Note: the PDK is modified. The flow below ran on ASAP7 with modified .lib files, in which the cells' delays, pin capacitances and power were randomly rescaled. The results are therefore not those of the original ASAP7. The other PDK files (.lef, .gds, wire RC) are unchanged.

<file path="src/rtl/loop_pkg.sv">
// ---------------------------------------------------------------------------
// loop_pkg : width defaults and mul/add select encodings shared with the
//            upstream loop controller.   rev 1.0
// ---------------------------------------------------------------------------
`default_nettype none

package loop_pkg;

    localparam int DATA_W_DEFAULT = 32;
    localparam int ADDR_W_DEFAULT = 10;

    // mul_sel encodings
    localparam logic [1:0] SEL_PASS = 2'b00;
    localparam logic [1:0] SEL_X2   = 2'b01;
    localparam logic [1:0] SEL_X5   = 2'b10;
    localparam logic [1:0] SEL_CXS  = 2'b11;

    // add_sel encodings; 2'b10 aliases ADD_AP
    localparam logic [1:0] ADD_PASS = 2'b00;
    localparam logic [1:0] ADD_AP   = 2'b01;
    localparam logic [1:0] ADD_AB   = 2'b11;

endpackage

`default_nettype wire

</file>
<file path="src/rtl/loop_alu.sv">
// ---------------------------------------------------------------------------
// loop_alu : combinational multiply/add result selection for loop_datapath.
//            rev 1.0
// ---------------------------------------------------------------------------
`default_nettype none

module loop_alu
    import loop_pkg::*;
#(
    parameter int DATA_W = DATA_W_DEFAULT
) (
    input  logic [DATA_W-1:0] reg_a,
    input  logic [DATA_W-1:0] reg_b,
    input  logic [DATA_W-1:0] reg_c,
    input  logic [DATA_W-1:0] reg_p,
    input  logic [DATA_W-1:0] reg_s,
    input  logic [1:0]        mul_sel,
    input  logic [1:0]        add_sel,
    output logic [DATA_W-1:0] mul_result,
    output logic [DATA_W-1:0] add_result
);

    logic [DATA_W-1:0] cxs;

    // Product keeps only the low DATA_W bits (modulo 2^DATA_W).
    assign cxs = reg_c * reg_s;

    always_comb begin
        mul_result = reg_b;
        case (mul_sel)
            SEL_PASS: mul_result = reg_b;
            SEL_X2:   mul_result = reg_b << 1;
            SEL_X5:   mul_result = reg_b + (reg_b << 2);
            SEL_CXS:  mul_result = cxs;
            default:  mul_result = reg_b;
        endcase
    end

    always_comb begin
        add_result = reg_a;
        case (add_sel)
            ADD_PASS: add_result = reg_a;
            ADD_AB:   add_result = reg_a + reg_b;
            default:  add_result = reg_a + reg_p;
        endcase
    end

endmodule

`default_nettype wire

</file>
<file path="src/rtl/loop_datapath.sv">
// ---------------------------------------------------------------------------
// loop_datapath : operand/result registers, element index and guarded store
//                 port for a controller-sequenced loop.   rev 1.0
// ---------------------------------------------------------------------------
`default_nettype none

module loop_datapath
    import loop_pkg::*;
#(
    parameter int DATA_W = DATA_W_DEFAULT,
    parameter int ADDR_W = ADDR_W_DEFAULT
) (
    input  logic              clk,
    input  logic              rst,
    input  logic              load_a_en,
    input  logic              load_b_en,
    input  logic              load_c_en,
    input  logic              mul_en,
    input  logic [1:0]        mul_sel,
    input  logic              add_en,
    input  logic [1:0]        add_sel,
    input  logic              store_c_en,
    input  logic [31:0]       n,
    output logic [ADDR_W-1:0] a_addr,
    output logic [ADDR_W-1:0] b_addr,
    output logic [ADDR_W-1:0] c_addr,
    input  logic [DATA_W-1:0] a_rdata,
    input  logic [DATA_W-1:0] b_rdata,
    input  logic [DATA_W-1:0] c_rdata,
    output logic              c_we,
    output logic [DATA_W-1:0] c_wdata,
    output logic [31:0]       idx,
    output logic              err
);

    logic [DATA_W-1:0] reg_a;
    logic [DATA_W-1:0] reg_b;
    logic [DATA_W-1:0] reg_c;
    logic [DATA_W-1:0] reg_p;
    logic [DATA_W-1:0] reg_s;
    logic [DATA_W-1:0] mul_result;
    logic [DATA_W-1:0] add_result;
    logic              in_range;
    logic              store_ok;
    logic              store_bad;

    loop_alu #(
        .DATA_W (DATA_W)
    ) u_alu (
        .reg_a      (reg_a),
        .reg_b      (reg_b),
        .reg_c      (reg_c),
        .reg_p      (reg_p),
        .reg_s      (reg_s),
        .mul_sel    (mul_sel),
        .add_sel    (add_sel),
        .mul_result (mul_result),
        .add_result (add_result)
    );

    assign in_range  = (idx < n);
    assign store_ok  = store_c_en && in_range;
    assign store_bad = store_c_en && !in_range;

    // Memory reads and the store share the pre-increment index.
    assign a_addr  = idx[ADDR_W-1:0];
    assign b_addr  = idx[ADDR_W-1:0];
    assign c_addr  = idx[ADDR_W-1:0];
    assign c_we    = store_ok && !rst;
    assign c_wdata = reg_p;

    always_ff @(posedge clk) begin
        if (rst) begin
            reg_a <= '0;
            reg_b <= '0;
            reg_c <= '0;
            reg_p <= '0;
            reg_s <= '0;
            idx   <= '0;
            err   <= 1'b0;
        end else begin
            if (load_a_en) reg_a <= a_rdata;
            if (load_b_en) reg_b <= b_rdata;
            if (load_c_en) reg_c <= c_rdata;
            if (mul_en)    reg_p <= mul_result;
            if (add_en)    reg_s <= add_result;
            if (store_ok)  idx   <= idx + 32'd1;
            if (store_bad) err   <= 1'b1;
        end
    end

endmodule

`default_nettype wire

</file>
<file path="config.mk">
export PLATFORM = asap7
export DESIGN_NAME = loop_datapath
export DESIGN_NICKNAME = d
export VERILOG_FILES = /design/src/rtl/loop_pkg.sv /design/src/rtl/loop_alu.sv /design/src/rtl/loop_datapath.sv
export SDC_FILE = /design/constraint.sdc
export NUM_CORES = 2
export LEC_CHECK = 0
export BUFFER_PORTS_ARGS = -buffer_cell BUFx4_ASAP7_75t_R
export CAP_MARGIN = 10
export CELL_PAD_IN_SITES_DETAIL_PLACEMENT = 0
export CELL_PAD_IN_SITES_GLOBAL_PLACEMENT = 1
export CORE_MARGIN = 1.2
export CORE_UTILIZATION = 45
export CORNER = WC
export CTS_CLUSTER_SIZE = 28
export DETAILED_ROUTE_END_ITERATION = 8
export GPL_ROUTABILITY_DRIVEN = 1
export PLACE_DENSITY_LB_ADDON = 0.05
export SYNTH_ARGS = -nofsm -noshare
export SYNTH_HDL_FRONTEND = slang
export SYNTH_SLANG_ARGS = --single-unit
export TNS_END_PERCENT = 20
export WC_NLDM_LIB_FILES = /design/modified/asap7sc7p5t_AO_RVT_SS_nldm_211120.lib /design/modified/asap7sc7p5t_INVBUF_RVT_SS_nldm_220122.lib /design/modified/asap7sc7p5t_OA_RVT_SS_nldm_211120.lib /design/modified/asap7sc7p5t_SIMPLE_RVT_SS_nldm_211120.lib /design/modified/asap7sc7p5t_SEQ_RVT_SS_nldm_220123.lib
</file>
<file path="constraint.sdc">
# times in ps, capacitances in fF
create_clock -name clk -period 4490 [get_ports clk]
set_clock_uncertainty 20 [all_clocks]
set_input_delay 449 -clock clk [delete_from_list [all_inputs] [get_ports clk]]
set_output_delay 449 -clock clk [all_outputs]
set_load 2 [all_outputs]
</file>
<file path="asap7_excerpts/config.mk">
# Some lines of asap7/config.mk
# The design's config.mk overrides what is set with ?=.
export DONT_USE_CELLS          = *x1p*_ASAP7* *xp*_ASAP7*
export DONT_USE_CELLS          += SDF* ICG*
export MIN_ROUTING_LAYER       ?= M2
export MIN_CLK_ROUTING_LAYER   ?= M4
export MAX_ROUTING_LAYER       ?= M7
</file>
<file path="asap7_excerpts/tech.lef">
# Some lines of asap7/lef/asap7_tech_1x_201209.lef
LAYER M2
  TYPE ROUTING ;
  DIRECTION HORIZONTAL ;
  WIDTH 0.018 ;
  PITCH 0.045 0.036 ;
END M2
LAYER M3
  TYPE ROUTING ;
  DIRECTION VERTICAL ;
  PITCH 0.036 ;
  WIDTH 0.018 ;
END M3
LAYER M4
  TYPE ROUTING ;
  DIRECTION HORIZONTAL ;
  PITCH 0.048 ;
  WIDTH 0.024 ;
END M4
LAYER M5
  TYPE ROUTING ;
  DIRECTION VERTICAL ;
  PITCH 0.048 ;
  WIDTH 0.024 ;
END M5
LAYER M6
  TYPE ROUTING ;
  DIRECTION HORIZONTAL ;
  PITCH 0.064 ;
  WIDTH 0.032 ;
END M6
LAYER M7
  TYPE ROUTING ;
  DIRECTION VERTICAL ;
  PITCH 0.064 ;
  WIDTH 0.032 ;
  TYPE ROUTING ;
  DIRECTION VERTICAL ;
END M7
# Some lines of asap7/lef/asap7sc7p5t_28_R_1x_220121a.lef
SITE asap7sc7p5t
  CLASS CORE ;
  SIZE 0.054 BY 0.270 ;
END asap7sc7p5t
</file>
<file path="asap7_excerpts/setRC.tcl">
# Some lines of asap7/setRC.tcl
# kohm/um and fF/um, for estimates until the routed wires are extracted.
set_layer_rc -layer M2 -resistance 4.62311E-02 -capacitance 1.84542E-01
set_layer_rc -layer M3 -resistance 3.63251E-02 -capacitance 1.53955E-01
set_layer_rc -layer M4 -resistance 2.03083E-02 -capacitance 1.89434E-01
set_layer_rc -layer M5 -resistance 1.93005E-02 -capacitance 1.71593E-01
set_layer_rc -layer M6 -resistance 1.18619E-02 -capacitance 1.76146E-01
set_layer_rc -layer M7 -resistance 1.25311E-02 -capacitance 1.47030E-01
set_wire_rc -signal -resistance 3.23151E-02 -capacitance 1.73323E-01
set_wire_rc -clock -resistance 5.13971E-02 -capacitance 1.44549E-01
</file>
<file path="asap7_excerpts/modified/cells.lib">
/* modified .lib (not the original values) */
/* Excerpt of the modified library that the flow read. It holds, for a selection of cell families,
   the type with the most total area after synthesis. It also covers part of the worst setup path
   after synthesis. Delay tables are given for some arcs of that path, cut to the rows and columns
   near its slews and loads. The other tables are samples, cut to their first index points. Units
   and nominal conditions, the same in each file, are given once. Everything else is left out. */
/* /design/modified/asap7sc7p5t_AO_RVT_SS_nldm_211120.lib (modified) */
library (asap7sc7p5t_AO_RVT_SS_nldm_211120) {
  delay_model : table_lookup;
  capacitive_load_unit (1,ff);
  leakage_power_unit : "1pW";
  time_unit : "1ps";
  voltage_unit : "1V";
  nom_voltage : 0.63;
  lu_table_template (delay_template_7x7_x1) {
    variable_1 : input_net_transition;
    variable_2 : total_output_net_capacitance;
  }
  cell (AO21x1_ASAP7_75t_R) {
    area : 0.08748;
    leakage_power () {
      value : 1739.17;
    }
    pin (Y) {
      direction : output;
      function : "(A1 * A2) + (B)";
      timing () {
        related_pin : "A1";
        timing_sense : positive_unate;
        timing_type : combinational;
        cell_rise (delay_template_7x7_x1) {
          index_1 ("10, 20");
          index_2 ("0.72, 1.44, 2.88");
          values ( \
            "21.66, 26.0473, 34.1245", \
            "23.6994, 28.0581, 36.138" \
          );
        }
      }
    }
    pin (A1) {
      direction : input;
      capacitance : 0.637987;
    }
    pin (A2) {
      direction : input;
      capacitance : 0.655032;
    }
    pin (B) {
      direction : input;
      capacitance : 0.656135;
    }
  }
}
/* /design/modified/asap7sc7p5t_INVBUF_RVT_SS_nldm_220122.lib (modified) */
library (asap7sc7p5t_INVBUF_RVT_SS_nldm_211120) {
  lu_table_template (delay_template_7x7_x1) {
    variable_1 : input_net_transition;
    variable_2 : total_output_net_capacitance;
  }
  cell (BUFx2_ASAP7_75t_R) {
    area : 0.0729;
    leakage_power () {
      value : 1791.61;
    }
    pin (Y) {
      direction : output;
      function : "A";
      timing () {
        related_pin : "A";
        timing_sense : positive_unate;
        timing_type : combinational;
        cell_rise (delay_template_7x7_x1) {
          index_1 ("20, 40, 80, 160");
          index_2 ("5.76, 11.52, 23.04");
          values ( \
            "34.0783, 48.2828, 76.4036", \
            "39.2725, 53.4133, 81.5412", \
            "47.2278, 61.4682, 89.5037", \
            "58.2059, 72.5321, 100.562" \
          );
        }
      }
    }
    pin (A) {
      direction : input;
      capacitance : 0.552085;
    }
  }
  cell (INVx1_ASAP7_75t_R) {
    area : 0.04374;
    leakage_power () {
      value : 784.945;
    }
    pin (Y) {
      direction : output;
      function : "!A";
      timing () {
        related_pin : "A";
        timing_sense : negative_unate;
        timing_type : combinational;
        cell_fall (delay_template_7x7_x1) {
          index_1 ("20, 40");
          index_2 ("0.72, 1.44, 2.88");
          values ( \
            "15.8523, 20.5432, 28.8679", \
            "21.3759, 28.0049, 37.9898" \
          );
        }
      }
    }
    pin (A) {
      direction : input;
      capacitance : 0.804485;
    }
  }
}
/* /design/modified/asap7sc7p5t_OA_RVT_SS_nldm_211120.lib (modified) */
library (asap7sc7p5t_OA_RVT_SS_nldm_211120) {
  lu_table_template (delay_template_7x7_x1) {
    variable_1 : input_net_transition;
    variable_2 : total_output_net_capacitance;
  }
  cell (OA211x2_ASAP7_75t_R) {
    area : 0.11664;
    leakage_power () {
      value : 3007.92;
    }
    pin (Y) {
      direction : output;
      function : "(A1 * B * C) + (A2 * B * C)";
    }
    pin (A1) {
      direction : input;
      capacitance : 0.457043;
    }
    pin (A2) {
      direction : input;
      capacitance : 0.486217;
    }
    pin (B) {
      direction : input;
      capacitance : 0.368591;
    }
    pin (C) {
      direction : input;
      capacitance : 0.378908;
    }
  }
  cell (OA21x2_ASAP7_75t_R) {
    area : 0.10206;
    pin (Y) {
      direction : output;
      function : "(A1 * B) + (A2 * B)";
      timing () {
        related_pin : "A2";
        timing_sense : positive_unate;
        timing_type : combinational;
        cell_rise (delay_template_7x7_x1) {
          index_1 ("40, 80");
          index_2 ("1.44, 2.88");
          values ( \
            "51.3378, 58.5463", \
            "63.6432, 70.9807" \
          );
        }
      }
    }
    pin (A1) {
      direction : input;
      capacitance : 0.518135;
    }
    pin (A2) {
      direction : input;
      capacitance : 0.548353;
    }
    pin (B) {
      direction : input;
      capacitance : 0.536924;
    }
  }
}
/* /design/modified/asap7sc7p5t_SIMPLE_RVT_SS_nldm_211120.lib (modified) */
library (asap7sc7p5t_SIMPLE_RVT_SS_nldm_211120) {
  lu_table_template (delay_template_7x7_x1) {
    variable_1 : input_net_transition;
    variable_2 : total_output_net_capacitance;
  }
  power_lut_template (power_template_7x7_x1) {
    variable_1 : input_transition_time;
    variable_2 : total_output_net_capacitance;
  }
  cell (AND2x2_ASAP7_75t_R) {
    area : 0.08748;
    leakage_power () {
      value : 2077.78;
    }
    pin (Y) {
      direction : output;
      function : "(A * B)";
    }
    pin (A) {
      direction : input;
      capacitance : 0.572795;
    }
    pin (B) {
      direction : input;
      capacitance : 0.627697;
    }
  }
  cell (AND3x1_ASAP7_75t_R) {
    area : 0.08748;
    pin (Y) {
      direction : output;
      function : "(A * B * C)";
      timing () {
        related_pin : "B";
        timing_sense : positive_unate;
        timing_type : combinational;
        cell_rise (delay_template_7x7_x1) {
          index_1 ("20, 40");
          index_2 ("0.72, 1.44, 2.88");
          values ( \
            "43.7128, 50.5862, 62.5845", \
            "49.2327, 56.0687, 68.0479" \
          );
        }
      }
    }
    pin (A) {
      direction : input;
      capacitance : 0.702295;
    }
    pin (B) {
      direction : input;
      capacitance : 0.65425;
    }
    pin (C) {
      direction : input;
      capacitance : 0.653239;
    }
  }
  cell (FAx1_ASAP7_75t_R) {
    area : 0.20412;
    leakage_power () {
      value : 4598.51;
    }
    pin (CON) {
      direction : output;
      function : "(!A * !B) + (!A * !CI) + (!B * !CI)";
      internal_power () {
        related_pin : "CI";
        when : "(!A * B)";
        rise_power (power_template_7x7_x1) {
          index_1 ("5, 10, 20");
          index_2 ("0.72, 1.44, 2.88");
          values ( \
            "0.280493, 0.281492, 0.282807", \
            "0.278783, 0.280508, 0.282152", \
            "0.27444, 0.276589, 0.279207" \
          );
        }
      }
    }
    pin (SN) {
      direction : output;
      function : "(A * B * !CI) + (A * !B * CI) + (!A * B * CI) + (!A * !B * !CI)";
      timing () {
        related_pin : "A";
        timing_sense : non_unate;
        timing_type : combinational;
        cell_fall (delay_template_7x7_x1) {
          index_1 ("40, 80");
          index_2 ("0.72, 1.44");
          values ( \
            "71.9711, 95.7066", \
            "81.6603, 106.054" \
          );
        }
      }
    }
    pin (A) {
      direction : input;
      capacitance : 1.96726;
    }
    pin (B) {
      direction : input;
      capacitance : 2.15253;
    }
    pin (CI) {
      direction : input;
      capacitance : 1.63344;
    }
  }
  cell (NAND2x1_ASAP7_75t_R) {
    area : 0.08748;
    leakage_power () {
      value : 1927.61;
    }
    pin (Y) {
      direction : output;
      function : "(!A) + (!B)";
      timing () {
        related_pin : "B";
        timing_sense : negative_unate;
        timing_type : combinational;
        cell_rise (delay_template_7x7_x1) {
          index_1 ("20, 40");
          index_2 ("1.44, 2.88");
          values ( \
            "27.8996, 39.8336", \
            "36.7346, 49.0281" \
          );
        }
      }
    }
    pin (A) {
      direction : input;
      capacitance : 0.924899;
    }
    pin (B) {
      direction : input;
      capacitance : 0.924444;
    }
  }
  cell (NOR2x1_ASAP7_75t_R) {
    area : 0.08748;
    leakage_power () {
      value : 1717.71;
    }
    pin (Y) {
      direction : output;
      function : "(!A * !B)";
      timing () {
        related_pin : "B";
        timing_sense : negative_unate;
        timing_type : combinational;
        cell_fall (delay_template_7x7_x1) {
          index_1 ("40, 80");
          index_2 ("1.44, 2.88, 5.76");
          values ( \
            "21.1574, 27.8224, 39.3976", \
            "28.881, 38.0273, 51.9884" \
          );
        }
      }
      internal_power () {
        related_pin : "B";
        rise_power (power_template_7x7_x1) {
          index_1 ("5, 10, 20");
          index_2 ("0.72, 1.44");
          values ( \
            "0.257851, 0.261603", \
            "0.250937, 0.255439", \
            "0.24536, 0.249022" \
          );
        }
      }
    }
    pin (A) {
      direction : input;
      capacitance : 1.26928;
    }
    pin (B) {
      direction : input;
      capacitance : 1.29013;
    }
  }
  cell (OR2x2_ASAP7_75t_R) {
    area : 0.08748;
    leakage_power () {
      value : 2212.33;
    }
    pin (Y) {
      direction : output;
      function : "(A) + (B)";
      timing () {
        related_pin : "A";
        timing_sense : positive_unate;
        timing_type : combinational;
        cell_rise (delay_template_7x7_x1) {
          index_1 ("5, 10, 20");
          index_2 ("1.44, 2.88, 5.76");
          values ( \
            "29.9503, 36.0425, 47.0688", \
            "32.1123, 38.1987, 49.2598", \
            "36.2089, 42.2796, 53.3141" \
          );
        }
      }
    }
    pin (A) {
      direction : input;
      capacitance : 0.506146;
    }
    pin (B) {
      direction : input;
      capacitance : 0.520898;
    }
  }
  cell (XNOR2x2_ASAP7_75t_R) {
    area : 0.16038;
    leakage_power () {
      value : 4493.55;
    }
    pin (Y) {
      direction : output;
      function : "(A * B) + (!A * !B)";
      timing () {
        related_pin : "A";
        timing_sense : positive_unate;
        timing_type : combinational;
        when : "B";
        cell_rise (delay_template_7x7_x1) {
          index_1 ("5, 10, 20");
          index_2 ("1.44, 2.88, 5.76");
          values ( \
            "23.5249, 27.8664, 35.3678", \
            "24.5012, 28.8443, 36.3464", \
            "26.4254, 30.7605, 38.265" \
          );
        }
      }
    }
    pin (A) {
      direction : input;
      capacitance : 1.03752;
    }
    pin (B) {
      direction : input;
      capacitance : 0.98761;
    }
  }
}
/* /design/modified/asap7sc7p5t_SEQ_RVT_SS_nldm_220123.lib (modified) */
library (asap7sc7p5t_SEQ_RVT_SS_nldm_220123) {
  lu_table_template (delay_template_7x7) {
    variable_1 : input_net_transition;
    variable_2 : total_output_net_capacitance;
  }
  power_lut_template (passive_power_template_7x1) {
    variable_1 : input_transition_time;
  }
  cell (DFFHQNx1_ASAP7_75t_R) {
    area : 0.2916;
    leakage_power () {
      value : 5383.49;
    }
    pin (QN) {
      direction : output;
      function : "IQN";
      timing () {
        related_pin : "CLK";
        timing_sense : non_unate;
        timing_type : rising_edge;
        cell_rise (delay_template_7x7) {
          index_1 ("5, 10");
          index_2 ("0.72, 1.44, 2.88");
          values ( \
            "71.6492, 79.5961, 92.6087", \
            "73.5285, 81.47, 94.4887" \
          );
        }
      }
    }
    pin (CLK) {
      direction : input;
      capacitance : 0.473436;
      internal_power () {
        when : "(!D * !QN)";
        fall_power (passive_power_template_7x1) {
          index_1 ("5, 10, 20");
          values ( \
            "0.71757, 0.714226, 0.707712" \
          );
        }
      }
    }
    pin (D) {
      direction : input;
      capacitance : 0.55621;
    }
    ff (IQN,IQNN) {
      clocked_on : "CLK";
      next_state : "!D";
    }
  }
}
</file>
The following results are with the modified .lib, not the original.
# Cells and area after synthesis, for the excerpt's cell types

Cells by type:

| cell type        | count | area of all instances (um2) |
|---|---|---|
| FAx1             | 400   | 81.648 |
| DFFHQNx1         | 193   | 56.279 |
| NOR2x1           | 572   | 50.039 |
| XNOR2x2          | 224   | 35.925 |
| INVx1            | 793   | 34.686 |
| BUFx2            | 439   | 32.003 |
| OA211x2          | 189   | 22.045 |
| NAND2x1          | 185   | 16.184 |
| AO21x1           | 130   | 11.372 |
| OR2x2            | 122   | 10.673 |
| AND2x2           | 115   | 10.060 |
| OA21x2           | 88    | 8.981 |
| AND3x1           | 80    | 6.998 |
| other types (33) | 533   | 70.990 |
| all cells        | 4063  | 447.883 |

# Slew, load and delay along the worst setup path after synthesis

Ideal clock, no wire load.

Path type: register -> register
Clock arrival at the launching flip-flop: 0.0 ps

Arcs:

| cell type      | pins      | transitions  | input slew (ps) | fanout | load capacitance (fF) | cell delay (ps) | arrival at the output (ps) |
|---|---|---|---|---|---|---|---|
| DFFHQNx1       | CLK to QN | rise to rise | 0.0             | 1      | 0.55                  | 67.9            | 67.9 |
| BUFx2          | A to Y    | rise to rise | 26.5            | 8      | 7.79                  | 40.8            | 108.7 |
| BUFx2          | A to Y    | rise to rise | 46.0            | 10     | 10.42                 | 51.9            | 160.6 |
| BUFx2          | A to Y    | rise to rise | 60.1            | 10     | 12.90                 | 60.8            | 221.4 |
| NOR2x1         | B to Y    | rise to fall | 73.5            | 1      | 2.15                  | 31.9            | 253.4 |
| FAx1           | B to CON  | fall to rise | 33.2            | 1      | 0.80                  | 43.2            | 296.5 |
| FAx1           | CON to SN | rise to fall | 62.6            | 1      | 0.80                  | 31.5            | 328.0 |
| INVx1          | A to Y    | fall to rise | 45.6            | 1      | 2.15                  | 39.7            | 367.7 |
| FAx1           | B to SN   | rise to fall | 49.6            | 1      | 0.80                  | 77.2            | 444.9 |
| INVx1          | A to Y    | fall to rise | 45.7            | 1      | 1.97                  | 38.1            | 483.0 |
| FAx1           | A to SN   | rise to fall | 47.0            | 1      | 0.80                  | 76.4            | 559.4 |
| INVx1          | A to Y    | fall to rise | 47.5            | 1      | 1.97                  | 38.7            | 598.1 |
| (+10 left out) | --        | --           | --              | --     | --                    | --              | -- |
| NAND2x1        | B to Y    | fall to rise | 20.4            | 4      | 2.81                  | 39.4            | 1360.8 |
| OA21x2         | A2 to Y   | rise to rise | 63.7            | 3      | 2.28                  | 62.9            | 1423.6 |
| MAJx2          | C to Y    | rise to rise | 32.7            | 1      | 1.03                  | 41.8            | 1465.5 |
| MAJx2          | C to Y    | rise to rise | 23.3            | 1      | 1.03                  | 39.2            | 1504.6 |
| MAJx2          | C to Y    | rise to rise | 24.6            | 1      | 1.03                  | 39.5            | 1544.2 |
| MAJx2          | C to Y    | rise to rise | 23.8            | 3      | 1.69                  | 42.2            | 1586.4 |
| AND3x1         | B to Y    | rise to rise | 27.3            | 1      | 0.80                  | 46.5            | 1632.9 |
| INVx1          | A to Y    | rise to fall | 26.2            | 1      | 0.36                  | 14.9            | 1647.8 |
| OA211x2        | B to Y    | fall to fall | 13.5            | 1      | 0.80                  | 66.5            | 1714.3 |
| INVx1          | A to Y    | fall to rise | 26.8            | 1      | 0.94                  | 22.1            | 1736.4 |
| AO211x2        | B to Y    | rise to rise | 25.9            | 1      | 0.64                  | 30.5            | 1767.0 |
| AO21x1         | A1 to Y   | rise to rise | 13.5            | 1      | 0.56                  | 21.4            | 1788.3 |

Arrival time: 1788.3 ps
Required time: 4440.8 ps
Path slack: 2652.4 ps

The following results are with the modified .lib, not the original.
==> impl_metrics.csv <==
group,metric,value,unit
outcome,status,"complete, no violations",
timing,relSlewSlack,16.65,%
route,avgViaCountPerCell,7.345,
power_and_ir_drop,pwr-share-clk,10.8,%
power_and_ir_drop,cellLeakagePower,7142,nW
cts,cts_setup_buffers,0,
floorplanning,rows,116,
yosys,avgSynthCellArea,0.1102,um^2
yosys,synth.ff_latch_count,193,
cts,cts_tree,"done",
place,io_buffers,235,
yosys,synth_cell_types,46,
setup_path,slowest_delay,222,ps
cts,cts_max_level,4,
power_and_ir_drop,seqPwrFrac,17.6,%
power_and_ir_drop,p_int,0.2659,mW
timing,tns,0,ps
cts,clk_pin_slew,19,ps
setup_path,path_class,"flop to flop",
timing,post-route-min-period,2037,ps
cts,numCtsBuffers,17,
yosys,synth_area_leaders,"FAx1 18%, DFFHQNx1 13%, NOR2x1 11%",
yosys,yosysTopAreaCell,"FAx1",
timing,fmax,490.9,MHz
yosys,syn_area,447.9,um^2
route,ant_nets,0,
yosys,synth_top_area_share,18.23,%
setup_path,crit_fanout,16,
yosys,synth_xor_area_share,12.11,%
floorplanning,dieWidth,33.95,um
setup_path,required,4541,ps
power_and_ir_drop,peakVddDrop,0.7844,mV
route,wl,11720,um
setup_path,arrival,2088,ps
timing,slew_viol_final,0,
place,dp_hpwl,9419,um
global_route,track_usage,12.19,%
route,drt_iter0_markers,691,
yosys,synthAdderAreaFrac,20.51,%
power_and_ir_drop,combPwrFrac,71.6,%
final_layout,drive_above_1_share,34.13,%
final_layout,nets,4491,
cts,clk_latency,100,ps
power_and_ir_drop,power.density,990.8,nW/um^2
final_layout,antenna_cells,0,
cts,clock_sinks,193,
floorplanning,die_area,1152,um^2
global_route,first_global_vias,28379,
timing,fin_crit_sh,45.37,%
yosys,synth_nets,4603,
timing,hold_violations,0,
route,drt_pass1_iterations,4,
route,num_vias,31253,
place,dpl_cell_area,454.4,um^2
timing,rsz0062_at_grt,"false",
power_and_ir_drop,swShare,40.45,%
global_route,grt_max_degree,91,
route,wl_per_cell,2.753,um
setup_path,rrSetupSlack,2453,ps
floorplanning,coreArea,986.0,um^2
cts,postCtsHoldBufs,0,
cts,cts.repair.resized,0,
yosys,synth_comb_area_leader,"simple AND/OR/NAND/NOR gates",
yosys,yosysWarnings,1,
cts,cts_max_path_buffers,2,
global_route,grt.overflow.total,0,
floorplanning,pin_count,236,
timing,tightest_slew,266.7,ps
yosys,synth_cells,4063,
timing,setup_viol,0,
final_layout,fill_cells,5622,
yosys,synthSimpleGateAreaFrac,24.25,%
floorplanning,die_h,33.95,um
cts,clock-root-buffer,"BUFx8",
setup_path,slowest_stage,"FAx1",
floorplanning,start_util,45.42,%
job,maxCapViolations,0,
global_route,grt_pass1_wl,17230,um
place,gp_congestion,0.6248,
hold_path,hold_class,"flop to flop",
setup_path,cp_common_cell,"INVx1",
setup_path,worst_setup_path_start_kind,"flop",
yosys,synthArstFlopShare,0,%
final_layout,syn2layout_area_growth,3.337,%
yosys,yosysSeqAreaShare,12.57,%
setup_path,end_kind,"flop",
yosys,synth_compound_area_share,15.54,%
route,drc,0,
yosys,synth_ff_type,"DFFHQNx1",
final_layout,final_cell_area,462.8,um^2
power_and_ir_drop,switchingPower,0.1855,mW
## logic make-up (layout without fill, tap and decap cells)
family / Yosys count / in the layout
XOR/XNOR: 338 / 338
AO/OA/AOI/OAI: 596 / 596
buffers and inverters: 1237 / 1138
flip-flops: 193 / 193
adder cells (fa/ha/maj): 478 / 478
AND/OR/NAND/NOR: 1221 / 1221
## registers in the layout, indices dropped and copies added (netlist names)
signal,cells
c_wdata,32
idx,32
reg_a,32
reg_b,32
reg_c,32
reg_s,32
err,1
## critical path, delay by kind of cell (launching register included)
kind / cells / cell delay [ps]
fa+ha+maj: 12 / 1002
buf+inv: 10 / 454
compound gates: 4 / 189
simple gates: 3 / 138
flops: 1 / 132
xor+xnor: 1 / 58
## layout by cell type, fill, tap and decap left out, drive strengths merged, types with 7 or more instances in the layout
cell type	count
OR3	85
OR4	26
AOI21	22
AND3	81
OAI21	49
DFFHQN	193
XOR2	111
AO211	9
AO21	130
OR5	7
MAJ	78
NOR2	572
AO32	8
INV	800
NAND2	186
OA22	18
OR2	122
CKINVDC	7
XNOR2	227
BUF	331
OA21	88
AOI211	24
OA211	189
FA	400
AO221	27
AND4	11
OAI22	8
AND2	116
## routing by layer
layer	vias to the layer above	global-route usage [%]	wire length, um
M1	11257	-	-
M2	18217	30.30	4870
M3	1588	24.30	5686
M4	189	2.492	885
M5	2	2.185	267
M6	0	0	5
M7	-	0	0
## final timing paths
kind         cells after the start               startpoint                  endpoint
max                             30    reg_c[9]$_SDFFE_PP0P_  c_wdata[30]$_SDFFE_PP0P_
min                              1  c_wdata[0]$_SDFFE_PP0P_   c_wdata[0]$_SDFFE_PP0P_
max reg2reg                     30    reg_c[9]$_SDFFE_PP0P_  c_wdata[30]$_SDFFE_PP0P_
min reg2reg                      1  c_wdata[0]$_SDFFE_PP0P_   c_wdata[0]$_SDFFE_PP0P_
## final cells by class
| type | instances | area, um^2 | share of cell area [%] |
|---|---|---|---|
| clock buffer | 18 | 5.482 | 1.184 |
| clock inverter | 14 | 2.916 | 0.6300 |
| inverter | 793 | 34.85 | 7.529 |
| multi-input combinational | 2633 | 324.3 | 70.08 |
| sequential | 193 | 56.93 | 12.30 |
| tap | 291 | 8.486 | 1.833 |
| timing repair buffer | 313 | 29.83 | 6.445 |
## cell usage after synthesis, types with 2 or more instances
library cell and number:
OR2x2 122, OAI21x1 49, OR3x1 85, AOI221x1 2
MAJx2 78, NAND2x1 185, FAx1 400, AOI21x1 22
AO22x1 6, BUFx6f 2, AO222x2 3, AND4x1 11
AOI211x1 24, XOR2x2 111, AO221x1 27, XNOR2x2 224
NOR2x1 572, OAI22x1 8, AO21x1 130, AND2x2 115
BUFx3 2, OA31x2 3, OR5x1 7, AND5x1 4
OR4x1 26, AOI22x1 6, AO211x2 9, INVx1 793
NOR3x1 6, AO32x1 8, NAND3x1 5, BUFx2 439
OA22x2 18, AND3x1 80, OA211x2 189, XNOR2x1 3
OA21x2 88, DFFHQNx1 193
## metrics by stage
stage	hold WS, ps	setup slack (ps)	utilization (%)	instances	power (mW)
finish	83.35	2453	46.94	4255	0.4586
global route	87.56	2369	46.94	4255	0.4721
CTS	82.70	2437	46.94	4255	0.4606
detailed placement	80.40	2441	46.09	4223	0.4109
global placement	80.94	2425	46.09	4223	0.4115
floorplan	72.88	2652	-	4063	0.3703
## power groups by stage
stage | Sequential, mW | Combinational (mW) | Clock, mW
finish | 0.0809 | 0.328 | 0.0494
global route | 0.0812 | 0.340 | 0.0514
CTS | 0.0809 | 0.330 | 0.0502
global placement | 0.0825 | 0.329 | 0
detailed placement | 0.0825 | 0.328 | 0
floorplan | 0.0768 | 0.294 | 0
Power figures use the tool's default switching activity.
